File: src/rtl/rpn_evaluator_if.sv
// Token, stack and status bundle for rpn_evaluator.
//
// Handshake: a token transfers on a rising clk edge where tok_valid and
// tok_ready are both high. The producer holds tok_is_op/tok_data/tok_last
// stable while tok_valid is high; the evaluator may drop tok_ready at any
// time and never depends on tok_valid to raise it.
// slave  = the evaluator (token consumer, stack controller).
// master = the environment (token source, stack, error clear).
interface rpn_evaluator_if #(
  parameter int WORD_LEN = 8
);
  logic                tok_valid;
  logic                tok_ready;
  logic                tok_is_op;
  logic [WORD_LEN-1:0] tok_data;
  logic                tok_last;
  logic                stk_push;
  logic                stk_pop;
  logic [WORD_LEN-1:0] stk_data_in;
  logic [WORD_LEN-1:0] stk_data_out;
  logic                stk_full;
  logic                stk_empty;
  logic [WORD_LEN-1:0] result;
  logic                result_valid;
  logic                err;
  logic [1:0]          err_code;
  logic                err_clr;

  modport slave (
    input  tok_valid, tok_is_op, tok_data, tok_last,
    input  stk_data_out, stk_full, stk_empty, err_clr,
    output tok_ready, stk_push, stk_pop, stk_data_in,
    output result, result_valid, err, err_code
  );

  modport master (
    output tok_valid, tok_is_op, tok_data, tok_last,
    output stk_data_out, stk_full, stk_empty, err_clr,
    input  tok_ready, stk_push, stk_pop, stk_data_in,
    input  result, result_valid, err, err_code
  );
endinterface

File: src/rtl/rpn_evaluator.sv
// Reverse-Polish expression evaluator driving an external stack.
// Operands are pushed; operators pop b (top) then a, push f(a,b); the last
// token triggers a final pop whose value becomes result when the stack is
// left empty. Errors are sticky until err_clr.
// Optional feature macro: RPN_DIV_EN enables opcodes 6 (a/b) and 7 (a%b);
// without it those opcodes are malformed (code 3). Division by zero is
// also malformed.
// The attached stack depth is owned by the stack; only stk_full/stk_empty
// are consulted here.
module rpn_evaluator #(
  parameter int WORD_LEN = 8
) (
  input  logic             clk,
  input  logic             rstn,
  rpn_evaluator_if.slave   bus,
  output logic [3:0]       dbg_state_o
);

  typedef enum logic [3:0] {
    S_IDLE      = 4'd0,
    S_PUSH_OPND = 4'd1,
    S_POP_B     = 4'd2,
    S_POP_A     = 4'd3,
    S_EXEC      = 4'd4,
    S_PUSH_RES  = 4'd5,
    S_FIN_POP   = 4'd6,
    S_FIN_CAP   = 4'd7,
    S_ERROR     = 4'd8
  } state_t;

  localparam logic [1:0] ERR_UNDER = 2'd1;
  localparam logic [1:0] ERR_OVER  = 2'd2;
  localparam logic [1:0] ERR_MALF  = 2'd3;

  state_t              state_q, state_d;
  logic [WORD_LEN-1:0] data_q, data_d;
  logic                last_q, last_d;
  logic [WORD_LEN-1:0] b_q, b_d;
  logic [WORD_LEN-1:0] res_q, res_d;
  logic [WORD_LEN-1:0] result_q, result_d;
  logic                rvalid_q, rvalid_d;
  logic [1:0]          code_q, code_d;

  logic                ready_c;
  logic                push_c;
  logic                pop_c;
  logic [WORD_LEN-1:0] din_c;
  logic [WORD_LEN-1:0] a_c;
  logic                legal_c;

  // State and datapath registers.
  always_ff @(posedge clk or negedge rstn) begin
    if (!rstn) begin
      state_q  <= S_IDLE;
      data_q   <= '0;
      last_q   <= 1'b0;
      b_q      <= '0;
      res_q    <= '0;
      result_q <= '0;
      rvalid_q <= 1'b0;
      code_q   <= 2'd0;
    end else begin
      state_q  <= state_d;
      data_q   <= data_d;
      last_q   <= last_d;
      b_q      <= b_d;
      res_q    <= res_d;
      result_q <= result_d;
      rvalid_q <= rvalid_d;
      code_q   <= code_d;
    end
  end

  // Next-state, stack controls and ALU.
  always_comb begin
    state_d  = state_q;
    data_d   = data_q;
    last_d   = last_q;
    b_d      = b_q;
    res_d    = res_q;
    result_d = result_q;
    rvalid_d = 1'b0;
    code_d   = code_q;
    ready_c  = 1'b0;
    push_c   = 1'b0;
    pop_c    = 1'b0;
    din_c    = '0;
    a_c      = bus.stk_data_out;
    legal_c  = 1'b1;

    case (state_q)
      S_IDLE: begin
        ready_c = 1'b1;
        if (bus.tok_valid) begin
          data_d  = bus.tok_data;
          last_d  = bus.tok_last;
          state_d = bus.tok_is_op ? S_POP_B : S_PUSH_OPND;
        end
      end
      S_PUSH_OPND: begin
        push_c = !bus.stk_full;
        din_c  = data_q;
        if (bus.stk_full) begin
          state_d = S_ERROR;
          code_d  = ERR_OVER;
        end else begin
          state_d = last_q ? S_FIN_POP : S_IDLE;
        end
      end
      S_POP_B: begin
        pop_c = !bus.stk_empty;
        if (bus.stk_empty) begin
          state_d = S_ERROR;
          code_d  = ERR_UNDER;
        end else begin
          state_d = S_POP_A;
        end
      end
      S_POP_A: begin
        // Read data from the POP_B pop is b, the top-of-stack operand.
        b_d   = bus.stk_data_out;
        pop_c = !bus.stk_empty;
        if (bus.stk_empty) begin
          state_d = S_ERROR;
          code_d  = ERR_UNDER;
        end else begin
          state_d = S_EXEC;
        end
      end
      S_EXEC: begin
        case (data_q[2:0])
          3'd0: res_d = a_c + b_q;
          3'd1: res_d = a_c - b_q;
          3'd2: res_d = a_c * b_q;
          3'd3: res_d = a_c & b_q;
          3'd4: res_d = a_c | b_q;
          3'd5: res_d = a_c ^ b_q;
`ifdef RPN_DIV_EN
          3'd6: begin
            if (b_q == '0) legal_c = 1'b0;
            else           res_d   = a_c / b_q;
          end
          3'd7: begin
            if (b_q == '0) legal_c = 1'b0;
            else           res_d   = a_c % b_q;
          end
`else
          3'd6, 3'd7: legal_c = 1'b0;
`endif
        endcase
        if (legal_c) begin
          state_d = S_PUSH_RES;
        end else begin
          state_d = S_ERROR;
          code_d  = ERR_MALF;
        end
      end
      S_PUSH_RES: begin
        // Two words were just popped, so the stack cannot be full.
        push_c  = 1'b1;
        din_c   = res_q;
        state_d = last_q ? S_FIN_POP : S_IDLE;
      end
      S_FIN_POP: begin
        pop_c = !bus.stk_empty;
        if (bus.stk_empty) begin
          state_d = S_ERROR;
          code_d  = ERR_UNDER;
        end else begin
          state_d = S_FIN_CAP;
        end
      end
      S_FIN_CAP: begin
        if (bus.stk_empty) begin
          result_d = bus.stk_data_out;
          rvalid_d = 1'b1;
          state_d  = S_IDLE;
        end else begin
          state_d = S_ERROR;
          code_d  = ERR_MALF;
        end
      end
      S_ERROR: begin
        if (bus.err_clr) begin
          state_d = S_IDLE;
          code_d  = 2'd0;
        end
      end
      default: state_d = S_IDLE;
    endcase
  end

  assign bus.tok_ready    = ready_c;
  assign bus.stk_push     = push_c;
  assign bus.stk_pop      = pop_c;
  assign bus.stk_data_in  = din_c;
  assign bus.result       = result_q;
  assign bus.result_valid = rvalid_q;
  assign bus.err          = (state_q == S_ERROR);
  assign bus.err_code     = code_q;
  assign dbg_state_o      = state_q;

endmodule
File: src/flat_wrapper.sv
// flat-port wrapper written by rule: the top's interface ports become plain ports
module rpn_evaluator_flat 
#(
  parameter int WORD_LEN = 8
)
  (clk, rstn, dbg_state_o, bus_tok_valid, bus_tok_is_op, bus_tok_data, bus_tok_last, bus_stk_data_out, bus_stk_full, bus_stk_empty, bus_err_clr, bus_tok_ready, bus_stk_push, bus_stk_pop, bus_stk_data_in, bus_result, bus_result_valid, bus_err, bus_err_code);
  rpn_evaluator_if #(.WORD_LEN(WORD_LEN)) bus_i ();
  input  logic clk;
  input  logic rstn;
  output logic [3:0] dbg_state_o;
  input wire logic [$bits(bus_i.tok_valid)-1:0] bus_tok_valid;
  input wire logic [$bits(bus_i.tok_is_op)-1:0] bus_tok_is_op;
  input wire logic [$bits(bus_i.tok_data)-1:0] bus_tok_data;
  input wire logic [$bits(bus_i.tok_last)-1:0] bus_tok_last;
  input wire logic [$bits(bus_i.stk_data_out)-1:0] bus_stk_data_out;
  input wire logic [$bits(bus_i.stk_full)-1:0] bus_stk_full;
  input wire logic [$bits(bus_i.stk_empty)-1:0] bus_stk_empty;
  input wire logic [$bits(bus_i.err_clr)-1:0] bus_err_clr;
  output wire logic [$bits(bus_i.tok_ready)-1:0] bus_tok_ready;
  output wire logic [$bits(bus_i.stk_push)-1:0] bus_stk_push;
  output wire logic [$bits(bus_i.stk_pop)-1:0] bus_stk_pop;
  output wire logic [$bits(bus_i.stk_data_in)-1:0] bus_stk_data_in;
  output wire logic [$bits(bus_i.result)-1:0] bus_result;
  output wire logic [$bits(bus_i.result_valid)-1:0] bus_result_valid;
  output wire logic [$bits(bus_i.err)-1:0] bus_err;
  output wire logic [$bits(bus_i.err_code)-1:0] bus_err_code;
  assign bus_i.tok_valid = bus_tok_valid;
  assign bus_i.tok_is_op = bus_tok_is_op;
  assign bus_i.tok_data = bus_tok_data;
  assign bus_i.tok_last = bus_tok_last;
  assign bus_i.stk_data_out = bus_stk_data_out;
  assign bus_i.stk_full = bus_stk_full;
  assign bus_i.stk_empty = bus_stk_empty;
  assign bus_i.err_clr = bus_err_clr;
  assign bus_tok_ready = bus_i.tok_ready;
  assign bus_stk_push = bus_i.stk_push;
  assign bus_stk_pop = bus_i.stk_pop;
  assign bus_stk_data_in = bus_i.stk_data_in;
  assign bus_result = bus_i.result;
  assign bus_result_valid = bus_i.result_valid;
  assign bus_err = bus_i.err;
  assign bus_err_code = bus_i.err_code;
  rpn_evaluator #(.WORD_LEN(WORD_LEN)) u_core (.clk(clk), .rstn(rstn), .bus(bus_i), .dbg_state_o(dbg_state_o));
endmodule
File: config.mk
export PLATFORM = asap7
export DESIGN_NAME = rpn_evaluator_flat
export DESIGN_NICKNAME = d
export VERILOG_FILES = /design/src/rtl/rpn_evaluator_if.sv /design/src/rtl/rpn_evaluator.sv /design/src/flat_wrapper.sv
export SDC_FILE = /design/constraint.sdc
export NUM_CORES = 1
export LEC_CHECK = 0
export BUFFER_PORTS_ARGS = -buffer_cell BUFx2_ASAP7_75t_R
export CAP_MARGIN = 20
export CORE_AREA = 1 1 14.4 14.6
export CORNER = TC
export DETAILED_ROUTE_END_ITERATION = 7
export DIE_AREA = 0 0 15.4 15.6
export GPL_ROUTABILITY_DRIVEN = 1
export SLEW_MARGIN = 5
export SYNTH_ARGS = -nofsm -noshare
export SYNTH_HDL_FRONTEND = slang
export SYNTH_SLANG_ARGS = --single-unit
export TNS_END_PERCENT = 5
File: constraint.sdc
# times in ps, capacitances in fF
create_clock -name clk -period 490 [get_ports clk]
set_clock_uncertainty 10 [all_clocks]
set_input_delay 0 -clock clk [delete_from_list [all_inputs] [get_ports clk]]
set_output_delay 0 -clock clk [all_outputs]
set_load 5 [all_outputs]
### After elaboration in Yosys (flattened, before gate mapping)

Index checks and enable logic that the tools add are counted.

* register bits: 40
* output and inout port bits: 27
* word-level logic and storage cells: 74

* reductions and logical operators: 13
* bitwise logic cells: 3
* multipliers: 1
* add/subtract/negate cells: 2
* equal/unequal tests: 21
* muxes and demuxes: 26

Operators by type and width (count)
* case mux 8 bit (6 select lines): 1
* case mux 4 bit (9 select lines): 1
* 2-to-1 mux 4 bit: 8
* equality test 4 x 3 -> 1 bit, second input constant: 4
* case mux 8 bit (2 select lines): 1
* equality test 3 bit, second input constant: 4
* 2-to-1 mux 2 bit: 6
* inequality test 2 bit, second input constant: 5
* case mux 2 bit (5 select lines): 1
* adder 8 bit: 1
* bitwise AND 8 bit: 1
* equality test 4 x 2 -> 1 bit, second input constant: 2
* multiplier 8 x 8 -> 8 bit: 1
* bitwise OR 8 bit: 1
* AND reduction 2 bit: 4
* subtractor 8 bit: 1
* XOR 8 bit: 1
* equality test 3 x 2 -> 1 bit, second input constant: 2
* 2-to-1 mux 1 bit: 6
* AND reduction 6 bit: 1
* nonzero test 6 bit: 1
* nonzero test 5 bit: 1
* equality test 4 x 1 -> 1 bit, second input constant: 1
* equality test 4 bit, second input constant: 1
* other kinds (9): 10

### Logic depth before layout (Yosys ltp)

Gate-level depths: netlist of run 1.

* depth after elaboration: 6
* depth in mapped cells: 17
* depth with buffers taken out: 17

### Least setup slack after synthesis of run 1

Ideal clock, no wire load.

* path type: reg-to-reg
* from: register u_core.b_q[3]
* to: register u_core.res_q[7]
* stages on the path, launching flop included: 15
* slack: -58.1 ps
* setup time: 18.8 ps
* required time: 461.2 ps
* path buffers: 0
* arrival: 519.3 ps
* cells stage by stage: DFFASRHQNx1 -> INVx4 -> AND2x2 -> AND2x2 -> FAx1 -> XOR2x2 -> FAx1 -> FAx1 -> INVx1 -> MAJx2 -> MAJx2 -> XNOR2x1 -> XNOR2x1 -> AO221x1 -> OA21x2

* longest elaborated chain between the ends: 2
* elaborated cells on any way between the ends: 4
* those cells by class: 2 x add/sub; 1 x mul; 1 x mux

RTL lines
* start, declared: RTL line rpn_evaluator.sv:38 `logic [WORD_LEN-1:0] b_q, b_d;`
* start signal, assigned: RTL line rpn_evaluator.sv:57 `b_q <= '0;`
* start signal, assigned: RTL line rpn_evaluator.sv:66 `b_q <= b_d;`
* multiplier 8 x 8 -> 8 bit (tied with other cells): RTL line rpn_evaluator.sv:134 `3'd2: res_d = a_c * b_q;`
* case mux 8 bit (6 select lines) *: RTL line rpn_evaluator.sv:131 `case (data_q[2:0])`
* end signal, assigned: RTL line rpn_evaluator.sv:67 `res_q <= res_d;`
* end, declared: RTL line rpn_evaluator.sv:39 `logic [WORD_LEN-1:0] res_q, res_d;`

Mark *: on every way between the ends. The rest lies on a longest branch, timed or not.
A chain may end at the register's enable or synchronous reset.

### Worst setup path in the final report of run 1

Same ends and word-level chain as after synthesis.

==> results of run 1 <==
==> sequential cells by signal, indices dropped and copies added, names as in the netlist <==
| name | flops |
|---|---|
| u_core.res_q | 8 |
| u_core.bus.result_valid | 1 |
| u_core.last_q | 1 |
| u_core.bus.err_code | 2 |
| u_core.bus.result | 8 |
| u_core.dbg_state_o | 4 |
| u_core.data_q | 8 |
| u_core.b_q | 8 |
==> final timing paths <==
kind / cells after the start / to
setup / recovery: 16 / u_core.res_q[7]
hold / removal: 5 / u_core.data_q[2]
setup reg to reg: 16 / u_core.res_q[7]
hold reg to reg: 1 / u_core.res_q[0]
max in group asynchronous: 4 / u_core.data_q[1]
min in group asynchronous: 4 / u_core.dbg_state_o[1]
==> layout make-up <==
type / count / area [um^2]
Clock buffer: 8 / 1.094
Fill cell: 932 / 111.0
Inverter: 59 / 2.814
Multi-Input combinational cell: 288 / 32.40
Sequential cell: 40 / 15.16
Tap cell: 100 / 2.916
Tie cell: 40 / 1.750
Timing Repair Buffer: 167 / 12.92
==> repair_timing <==
action,in CTS,in global routing
setup buffers,2,0
endpoints found under the hold margin,69,1
setup endpoints to repair,3,3
hold buffers,69,1
pin swaps,3,1
gates resized for setup,1,1
==> worst max-delay path, cell delays in order, from the launching register on <==
cell         delay, ps
DFFASRHQNx1         75
INVx4               16
BUFx3               19
NAND2x1             12
XOR2x2              37
XOR2x2              29
OR3x1               35
FAx1                44
INVx1               18
FAx1                21
XOR2x2              43
XNOR2x1             24
XNOR2x1             26
XNOR2x1             26
XNOR2x1             24
AO221x1             28
OA21x2              22
==> power by group <==
group          total, mW  internal [mW]  switching, mW  leakage, nW
combinational      0.929          0.499          0.430         44.8
clock             0.0755         0.0423         0.0332         1.45
sequential         0.204          0.158         0.0460         6.74
total               1.21          0.699          0.509         53.0
==> synth_stat cells (3+ instances only) <==
master,instances,area (um^2)
XNOR2x2,15,2.406
AO221x1,6,0.8748
OR2x2,9,0.7873
AND4x1,3,0.3062
MAJx2,6,0.7873
OR4x1,5,0.5103
BUFx3,3,0.2624
AND2x2,29,2.537
DFFASRHQNx1,40,15.16
XNOR2x1,8,1.400
AND3x1,13,1.137
INVx2,5,0.2916
AO21x1,49,4.287
FAx1,17,3.470
BUFx2,18,1.312
BUFx6f,3,0.4374
INVx1,50,2.187
XOR2x2,8,1.283
OA21x2,18,1.837
OAI22x1,9,1.312
NAND2x1,17,1.487
NOR2x1,34,2.974
OR3x1,8,0.6998
AO32x1,3,0.3499
OA211x2,21,2.449
BUFx4f,3,0.3499
==> cell families after synthesis <==
family / synth area share, %
simple gates: 20.35
flops: 28.84
compound gates: 23.13
fa+ha+maj: 8.098
buf+inv: 9.817
other cells: 0.08319
xor+xnor: 9.678
==> metal layers <==
metal / vias to the layer above / share of wire, % / track usage (%)
M1: 1658 / - / -
M5: 0 / 2.3 / 1.187
M4: 36 / 7.6 / 1.256
M6: 0 / 0 / 0
M3: 265 / 52 / 14.07
M2: 2431 / 38 / 14.51
M7: - / 0 / 0
==> summary.md, run 1 <==
| Metric | Value |
|---|---|
| Dpl ws | -36.95 ps |
| Top_reg_cell synth | DFFASRHQNx1 |
| Crit end category | register |
| CTS buffer count | 5 |
| Residual DRC | 0 |
| CTS root buf | BUFx4 |
| M4 WL | 94 um |
| Post-route cell area | 69.05 um^2 |
| Routed WL | 1244 um |
| Port Buf Inserts | 50 |
| Initial Utilization | 29.20% |
| Area delta synth->final | 31.34% |
| Synthesized cell area | between 50 and 60 um^2 |
| Share of layout cells above drive strength 1 | a little under 50% |
| Antenna cells | 0 |
| Tot Pwr | 1.209 mW |
| Most frequent cells in the layout | BUFx2 (120), INVx1 (49), AO21x1 (49) |
| Tightest Pin Transition | 183.0 ps |
| Register-to-register setup slack | -36 ps |
| Vias in the first global route | 4238 |
| Crit path launch type | register |
| First-pass GRT wire length | 2049 um |
| Total negative setup slack | -69.30 ps |
| CTS tree | built |
| Site Rows | 50 |
| Post-Syn Area per Cell | 0.1267 um^2 |
| RePlAce Congestion | 0.5758 |
| Hold_ws | 1.049 ps |
| Sequential element share of the synthesized area | between 20 and 30% |
| Gr usage total | 6.444% |
| Syn. warnings | 1 |
| Die area | 240.2 um^2 |
| Iter 0 DRT Violations | 142 |
| Placed Area | ~63 um^2 |
| Wire length on M3 | approximately 640 um |
| Final Slew Violations | 0 |
| RSZ-0062 raised after global routing | yes |
| Ys async rst share | 100.0% |
| Vias per inst | 6.254 |
| Power per Cell Area | 17510 mW/mm^2 |
| Max cap viols | 0 |
| Fmax | around 1.9 GHz |
| Worst Hold Class | in2reg |
| CP arrival | ~560 ps |
| Flops & latches, synth | 40 |
| Nets | between 600 and 700 |
| Wire per inst | 1.772 um |
| Cell variety after synth | 37 |
| Clock period minus worst slack | 526.2 ps |
| LEAKAGE | 53.00 nW |
| Largest net degree at the start of global routing | 41 |
| Total number of vias | between 4000 and 5000 |
| Final WS setup | -36.23 ps |
| Max-slew headroom | 42.80% |
| Placed cells | 622 |
| 1st-pass router iterations | 4 |
| Clock latency on the worst-skew pair | 58 ps |
| Die height | 15.60 um |
| Final core occ | 38.35% |
| Final setup viols | 3 |
| IO Pins | 51 |
| Clock transition at path regs | 26 ps |
| Clock buffer depth | 2 |
| Post-DRT Antenna Nets | 0 |
| GR Overflow Total | 0 |
| Critical setup path kind | reg2reg |
| FF-to-FF Start | u_core.b_q[3] |
| Mapped Cells | 415 |
| WP data required | roughly 520 ps |
| Core Area | around 180 um^2 |
| Commonest non-fill, non-tap cell in the layout | BUFx2 |
| Peak supply drop | 0.003495 V |
| HP Start | bus_tok_data[2] |
| Clk sink count | 40 |
| Worst Setup SP | u_core.b_q[3] |
| M2 WL | 477 um |
| HPWL after DPL | 963.3 um |
| Die width | 15.40 um |
| Failing checks | setup timing |
| H-tree lvl count | 2 |
| Period utilisation layout | 107.4% |
| Fin cells | 702 |
| Status | complete, but fails checks |
| Hold Fails Final Rpt | 0 |
| Critical path peak fanout | 4 |
Power figures use the tool's default switching activity.
==> run 2, diff against run 1 <==
--- a/config.mk
+++ b/config.mk
@@ -12,6 +12,7 @@
 export DETAILED_ROUTE_END_ITERATION = 7
 export DIE_AREA = 0 0 15.4 15.6
 export GPL_ROUTABILITY_DRIVEN = 1
+export SKIP_LAST_GASP = 1
 export SLEW_MARGIN = 5
 export SYNTH_ARGS = -nofsm -noshare
 export SYNTH_HDL_FRONTEND = slang
==> constraint.sdc (replaced) <==
# times in ps, capacitances in fF
create_clock -name clk -period 580 [get_ports clk]
set_clock_uncertainty 10 [all_clocks]
set_input_delay 0 -clock clk [delete_from_list [all_inputs] [get_ports clk]]
set_output_delay 0 -clock clk [all_outputs]
set_load 5 [all_outputs]
==> run 2 against run 1 <==
Effect of this change:
- the run now ends clean
- sequential cell count did not move
- sequential share of layout area rose by 1.2 points
- design area fell by 5.3%
- cell count fell by 5.1%
- maximum frequency fell by 6.9%
- first-iteration DRC count fell by 35%
- hold slack improved by 0.89 ps
- critical path depth fell by 2
- count of clock-buffer cells in the layout fell by 1
- sequential power fell by 16%
- clock power fell by 27%
- critical path type unchanged
- largest cell class unchanged
==> summary.md, run 2 (same netlist as run 1, synthesis figures left out) <==
| Metric | Value |
|---|---|
| Status | finished clean |
| Largest net degree at the start of global routing | between 40 and 50 |
| Clock transition at path regs | around 26 ps |
| Critical setup path kind | reg2reg |
| Largest stage delay on the critical path | 75 ps |
| Gr usage total | 6.445% |
| FF-to-FF Start | u_core.b_q[3] |
| Crit path top cell by count | FAx1 |
| Hold_ws | 1.935 ps |
| Port Buf Inserts | 50 |
| Residual DRC | 0 |
| Clock buffer depth | 2 |
| Fmax | 1.770 GHz |
| Die width | 15.40 um |
| Site Rows | 50 |
| RePlAce Congestion | approximately 0.57 |
| Total negative setup slack | 0 ps |
| CP bufs+invs | 2 |
| Worst Setup SP | u_core.b_q[3] |
| IO Pins | 51 |
| Period utilisation layout | 97.43% |
| Crit path launch type | register |
| Wire per inst | 1.896 um |
| Nets | between 600 and 700 |
| Area delta synth->final | 24.43% |
| Critical-path top delay cell | DFFASRHQNx1 |
| H-tree lvl count | 2 |
| Tightest Pin Transition | 182.6 ps |
| Final core occ | 36.33% |
| Crit-path leading delay family | adder cells |
| CTS tree | built |
| CTS root buf | BUFx4 |
| Hold Fails Final Rpt | 0 |
| CP arrival | ~600 ps |
| Die height | 15.60 um |
| Max-slew headroom | 42.92% |
| Share of layout cells above drive strength 1 | 45.58% |
| Total number of vias | 4265 |
| Vias per inst | approximately 6.4 |
| Max cap viols | 0 |
| Crit end category | register |
| HP Start | bus_stk_data_out[0] |
| Commonest non-fill, non-tap cell in the layout | BUFx2 |
| Final WS setup | 14.93 ps |
| Final setup viols | 0 |
| Iter 0 DRT Violations | 93 |
| Routed WL | 1263 um |
| Core Area | approximately 180 um^2 |
| Clock latency on the worst-skew pair | between 50 and 60 ps |
| Post-DRT Antenna Nets | 0 |
| Most frequent cells in the layout | BUFx2 (120), INVx1 (50), AO21x1 (49) |
| Clk sink count | 40 |
| 1st-pass router iterations | 3 |
| Clock period minus worst slack | between 500 and 600 ps |
| Die area | ~240 um^2 |
| Dpl ws | 21.00 ps |
| CTS buffer count | 5 |
| Worst Hold Class | in2reg |
| First-pass GRT wire length | 2020 um |
| Power per Cell Area | 14420 mW/mm^2 |
| LEAKAGE | 47.73 nW |
| Antenna cells | 0 |
| HPWL after DPL | 924.4 um |
| GR Overflow Total | 0 |
| Vias in the first global route | 4073 |
| Cell Chain, Critical Path | INVx4 -> AND2x2 -> AND2x2 -> FAx1 -> XOR2x2 -> FAx1 -> FAx1 -> INVx1 -> MAJx2 -> MAJx2 -> XNOR2x1 -> XNOR2x1 -> AO221x1 -> OA21x2 |
| Final Slew Violations | 0 |
| RSZ-0062 raised after global routing | no |
| Initial Utilization | just under 30% |
| Peak supply drop | between 0.002 and 0.003 V |
| Critical path peak fanout | 7 |
| WP data required | 612 ps |
## run 2: timing repair
item | CTS | global route
endpoints found under the hold margin | 71 | 1
setup buffers | 0 | 0
gates resized for setup | 0 | 0
hold buffers | 68 | 1
## run 2: routing by layer
metal,GRT usage [%],routed length (um),share of wire (%)
M5,1.187,29,2.3
M3,14.08,664,53
M6,0,0,0
M2,14.44,471,37
M4,1.304,99,7.8
M7,0,0,0
## run 2: where the power goes
part / total (mW) / switching, mW / leakage, nW / internal (mW)
Combinational: 0.718 / 0.354 / 39.9 / 0.364
Sequential: 0.171 / 0.0374 / 6.74 / 0.133
Clock: 0.0548 / 0.0295 / 1.05 / 0.0253
Total: 0.943 / 0.421 / 47.7 / 0.523
## run 2: worst paths after layout
check	end	slack, ps	cells past startpoint
max in group asynchronous	u_core.data_q[1]	512	4
min	u_core.bus.result[0]	2	4
min in group asynchronous	u_core.dbg_state_o[2]	9	4
min reg2reg	u_core.res_q[0]	50	1
max	u_core.res_q[7]	15	14
max reg2reg	u_core.res_q[7]	15	14
## run 2: per-stage QoR
step	instance area [um^2]	instances	total power [mW]
floorplan	54.28	454	0.7915
global placement	59.53	589	0.8617
detailed placement	59.53	589	0.8652
CTS	65.35	665	0.9441
global route	65.42	666	0.9817
finish	65.42	666	0.9434
## run 2: worst register-to-register path, stage by stage, from the launching register on
cell and delay [ps]:
DFFASRHQNx1 75, INVx4 20, AND2x2 27, AND2x2 24
FAx1 68, XOR2x2 45, FAx1 74, FAx1 32
INVx1 22, MAJx2 32, MAJx2 30, XNOR2x1 16
XNOR2x1 23, AO221x1 28, OA21x2 22
## run 2: area by class of cell
type / count / area [um^2]
tie: 40 / 1.750
fill: 894 / 114.6
inverter: 59 / 2.799
multi-input combinational: 288 / 32.21
sequential: 40 / 15.16
clock buffer: 7 / 0.7873
tap: 100 / 2.916
clock inverter: 1 / 0.07290
timing repair buffer: 131 / 9.725
==> run 3, diff against run 2 <==
--- a/config.mk
+++ b/config.mk
@@ -9,6 +9,7 @@
 export CAP_MARGIN = 20
 export CORE_AREA = 1 1 14.4 14.6
 export CORNER = TC
+export CTS_BUF_LIST = BUFx8_ASAP7_75t_R
 export DETAILED_ROUTE_END_ITERATION = 7
 export DIE_AREA = 0 0 15.4 15.6
 export GPL_ROUTABILITY_DRIVEN = 1
==> run 3 against run 2 <==
Effect of this change:
- critical path depth is the same
- sequential cell count is the same
- count of clock-buffer cells in the layout shrank 2
- clock power grew 12%
- register-to-register slack is essentially flat
- via count shrank 0.54%
- cell count shrank 3.2%
- global-route usage shrank 0.060 points
- largest cell class unchanged
- highest routed layer unchanged
==> summary.md, run 3 (same netlist as run 1, synthesis figures left out) <==
| Metric | Value |
|---|---|
| Status | finished clean |
| Tightest Pin Transition | 184.1 ps |
| LEAKAGE | roughly 46 nW |
| Max cap viols | 0 |
| Vias per inst | 6.577 |
| Post_cts resized | 0 |
| Port Buf Inserts | 50 |
| HPWL after DPL | 924.4 um |
| RSZ-0062 raised after global routing | no |
| Nets | 585 |
| Hold Fails Final Rpt | 0 |
| Crit end category | register |
| RePlAce Congestion | 0.5657 |
| Final setup viols | 0 |
| Dpl ws | 21.00 ps |
| Post-CTS Hold Buffers | 48 |
| Wire length on M3 | around 660 um |
| CP arrival | 585 ps |
| Power per Cell Area | 14750 mW/mm^2 |
| Critical setup path kind | reg2reg |
| Site Rows | 50 |
| Vias in the first global route | 4004 |
| Critical path peak fanout | 7 |
| Final WS setup | roughly 16 ps |
| Wire per inst | approximately 2 um |
| M2 WL | 472 um |
| Critical-path top delay cell | FAx1 |
| Residual DRC | 0 |
| Die height | 15.60 um |
| Fmax | 1.774 GHz |
| First-pass GRT wire length | 2002 um |
| CTS buffer count | 5 |
| Area delta synth->final | 21.88% |
| Clock latency on the worst-skew pair | 49 ps |
| Largest stage delay on the critical path | 74 ps |
| Initial Utilization | 29.20% |
| Period utilisation layout | between 90% and 100% |
| CP bufs+invs | 2 |
| IO Pins | between 50 and 60 |
| Worst Hold Class | in2async |
| H-tree lvl count | 2 |
| CTS root buf | BUFx8 |
| Total negative setup slack | 0 ps |
| Crit path launch type | register |
| WP data required | 602 ps |
| Crit-path leading delay family | adder cells |
| Iter 0 DRT Violations | 115 |
| Clk sink count | 40 |
| Max-slew headroom | 42.47% |
| Crit path top cell by count | FAx1 |
| Placed cells | 589 |
| GR Overflow Total | 0 |
| 1st-pass router iterations | 3 |
| Fin cells | 645 |
| Core Area | 180.1 um^2 |
| Antenna cells | 0 |
| Post-DRT Antenna Nets | 0 |
| Final Slew Violations | 0 |
| Commonest non-fill, non-tap cell in the layout | BUFx2 |
| Die width | 15.40 um |
| Largest net degree at the start of global routing | 41 |
| M4 WL | 92 um |
| Fill cells | 895 |
| Clock buffer depth | 2 |
| Tot Pwr | 0.9451 mW |
| Most frequent cells in the layout | BUFx2 (98), INVx1 (51), AO21x1 (49) |
| Gr usage total | between 6 and 7% |
| Clock transition at path regs | 18 ps |
| Post-CTS Setup Inserts | 0 |
| Hold_ws | 3.595 ps |
| Share of layout cells above drive strength 1 | 43.30% |
| Cell Chain, Critical Path | INVx4 -> AND2x2 -> AND2x2 -> FAx1 -> XOR2x2 -> FAx1 -> FAx1 -> INVx1 -> MAJx2 -> MAJx2 -> XNOR2x1 -> XNOR2x1 -> AO221x1 -> OA21x2 |
| Clock period minus worst slack | 563.8 ps |
| Peak supply drop | 0.002882 V |
| CTS tree | built |
| Total number of vias | 4242 |
| Die area | 240.2 um^2 |
| Routed WL | approximately 1300 um |
-- run 3: path summary, 6_finish.rpt --
kind	endpoint	startpoint	cells past startpoint	slack, ps
max in group asynchronous	u_core.b_q[3]	rstn	3	517
setup / recovery	u_core.res_q[7]	u_core.b_q[3]	14	16
min in group clk	u_core.dbg_state_o[0]	bus_tok_is_op	5	6
setup reg to reg	u_core.res_q[7]	u_core.b_q[3]	14	16
hold reg to reg	u_core.res_q[0]	u_core.res_q[0]	1	51
hold / removal	u_core.dbg_state_o[3]	rstn	3	4
-- run 3: where the power goes --
group / internal, mW / switching, mW / leakage [nW]
combinational: 0.360 / 0.353 / 38.4
sequential: 0.134 / 0.0374 / 6.74
clock: 0.0309 / 0.0305 / 1.35
-- run 3: worst reg2reg max path: cells and delay by family (launching register included) --
| family | cells | stage delay (ps) |
|---|---|---|
| simple gates | 2 | 51 |
| compound gates | 2 | 50 |
| flops | 1 | 72 |
| xor+xnor | 3 | 84 |
| buf+inv | 2 | 42 |
| fa+ha+maj | 5 | 236 |
-- run 3: layer usage --
metal	track usage [%]	vias up	part of all wire [%]
M6	0	0	0
M3	13.92	223	52
M1	-	1541	-
M4	1.288	37	7.3
M2	14.28	2441	38
M5	1.255	0	2.7
M7	0	-	0
-- run 3: through the flow --
stage | util [%] | area (um^2)
2_1_floorplan | - | 54.28
3_3_place_gp | 33.06 | 59.53
3_5_place_dp | 33.06 | 59.53
4_1_cts | 35.59 | 64.08
5_1_grt | 35.59 | 64.08
6_report | 35.59 | 64.08
-- run 3: cell type report --
cell class | instances | area (um^2) | share of cell area (%)
clock buffers | 5 | 0.8748 | 1.365
clock inverters | 3 | 0.1750 | 0.2730
inverters | 59 | 2.799 | 4.369
multi-input cells | 288 | 32.21 | 50.26
flip-flops and latches | 40 | 15.16 | 23.66
well taps | 100 | 2.916 | 4.551
tie cells | 40 | 1.750 | 2.730
repair buffers | 110 | 8.194 | 12.79
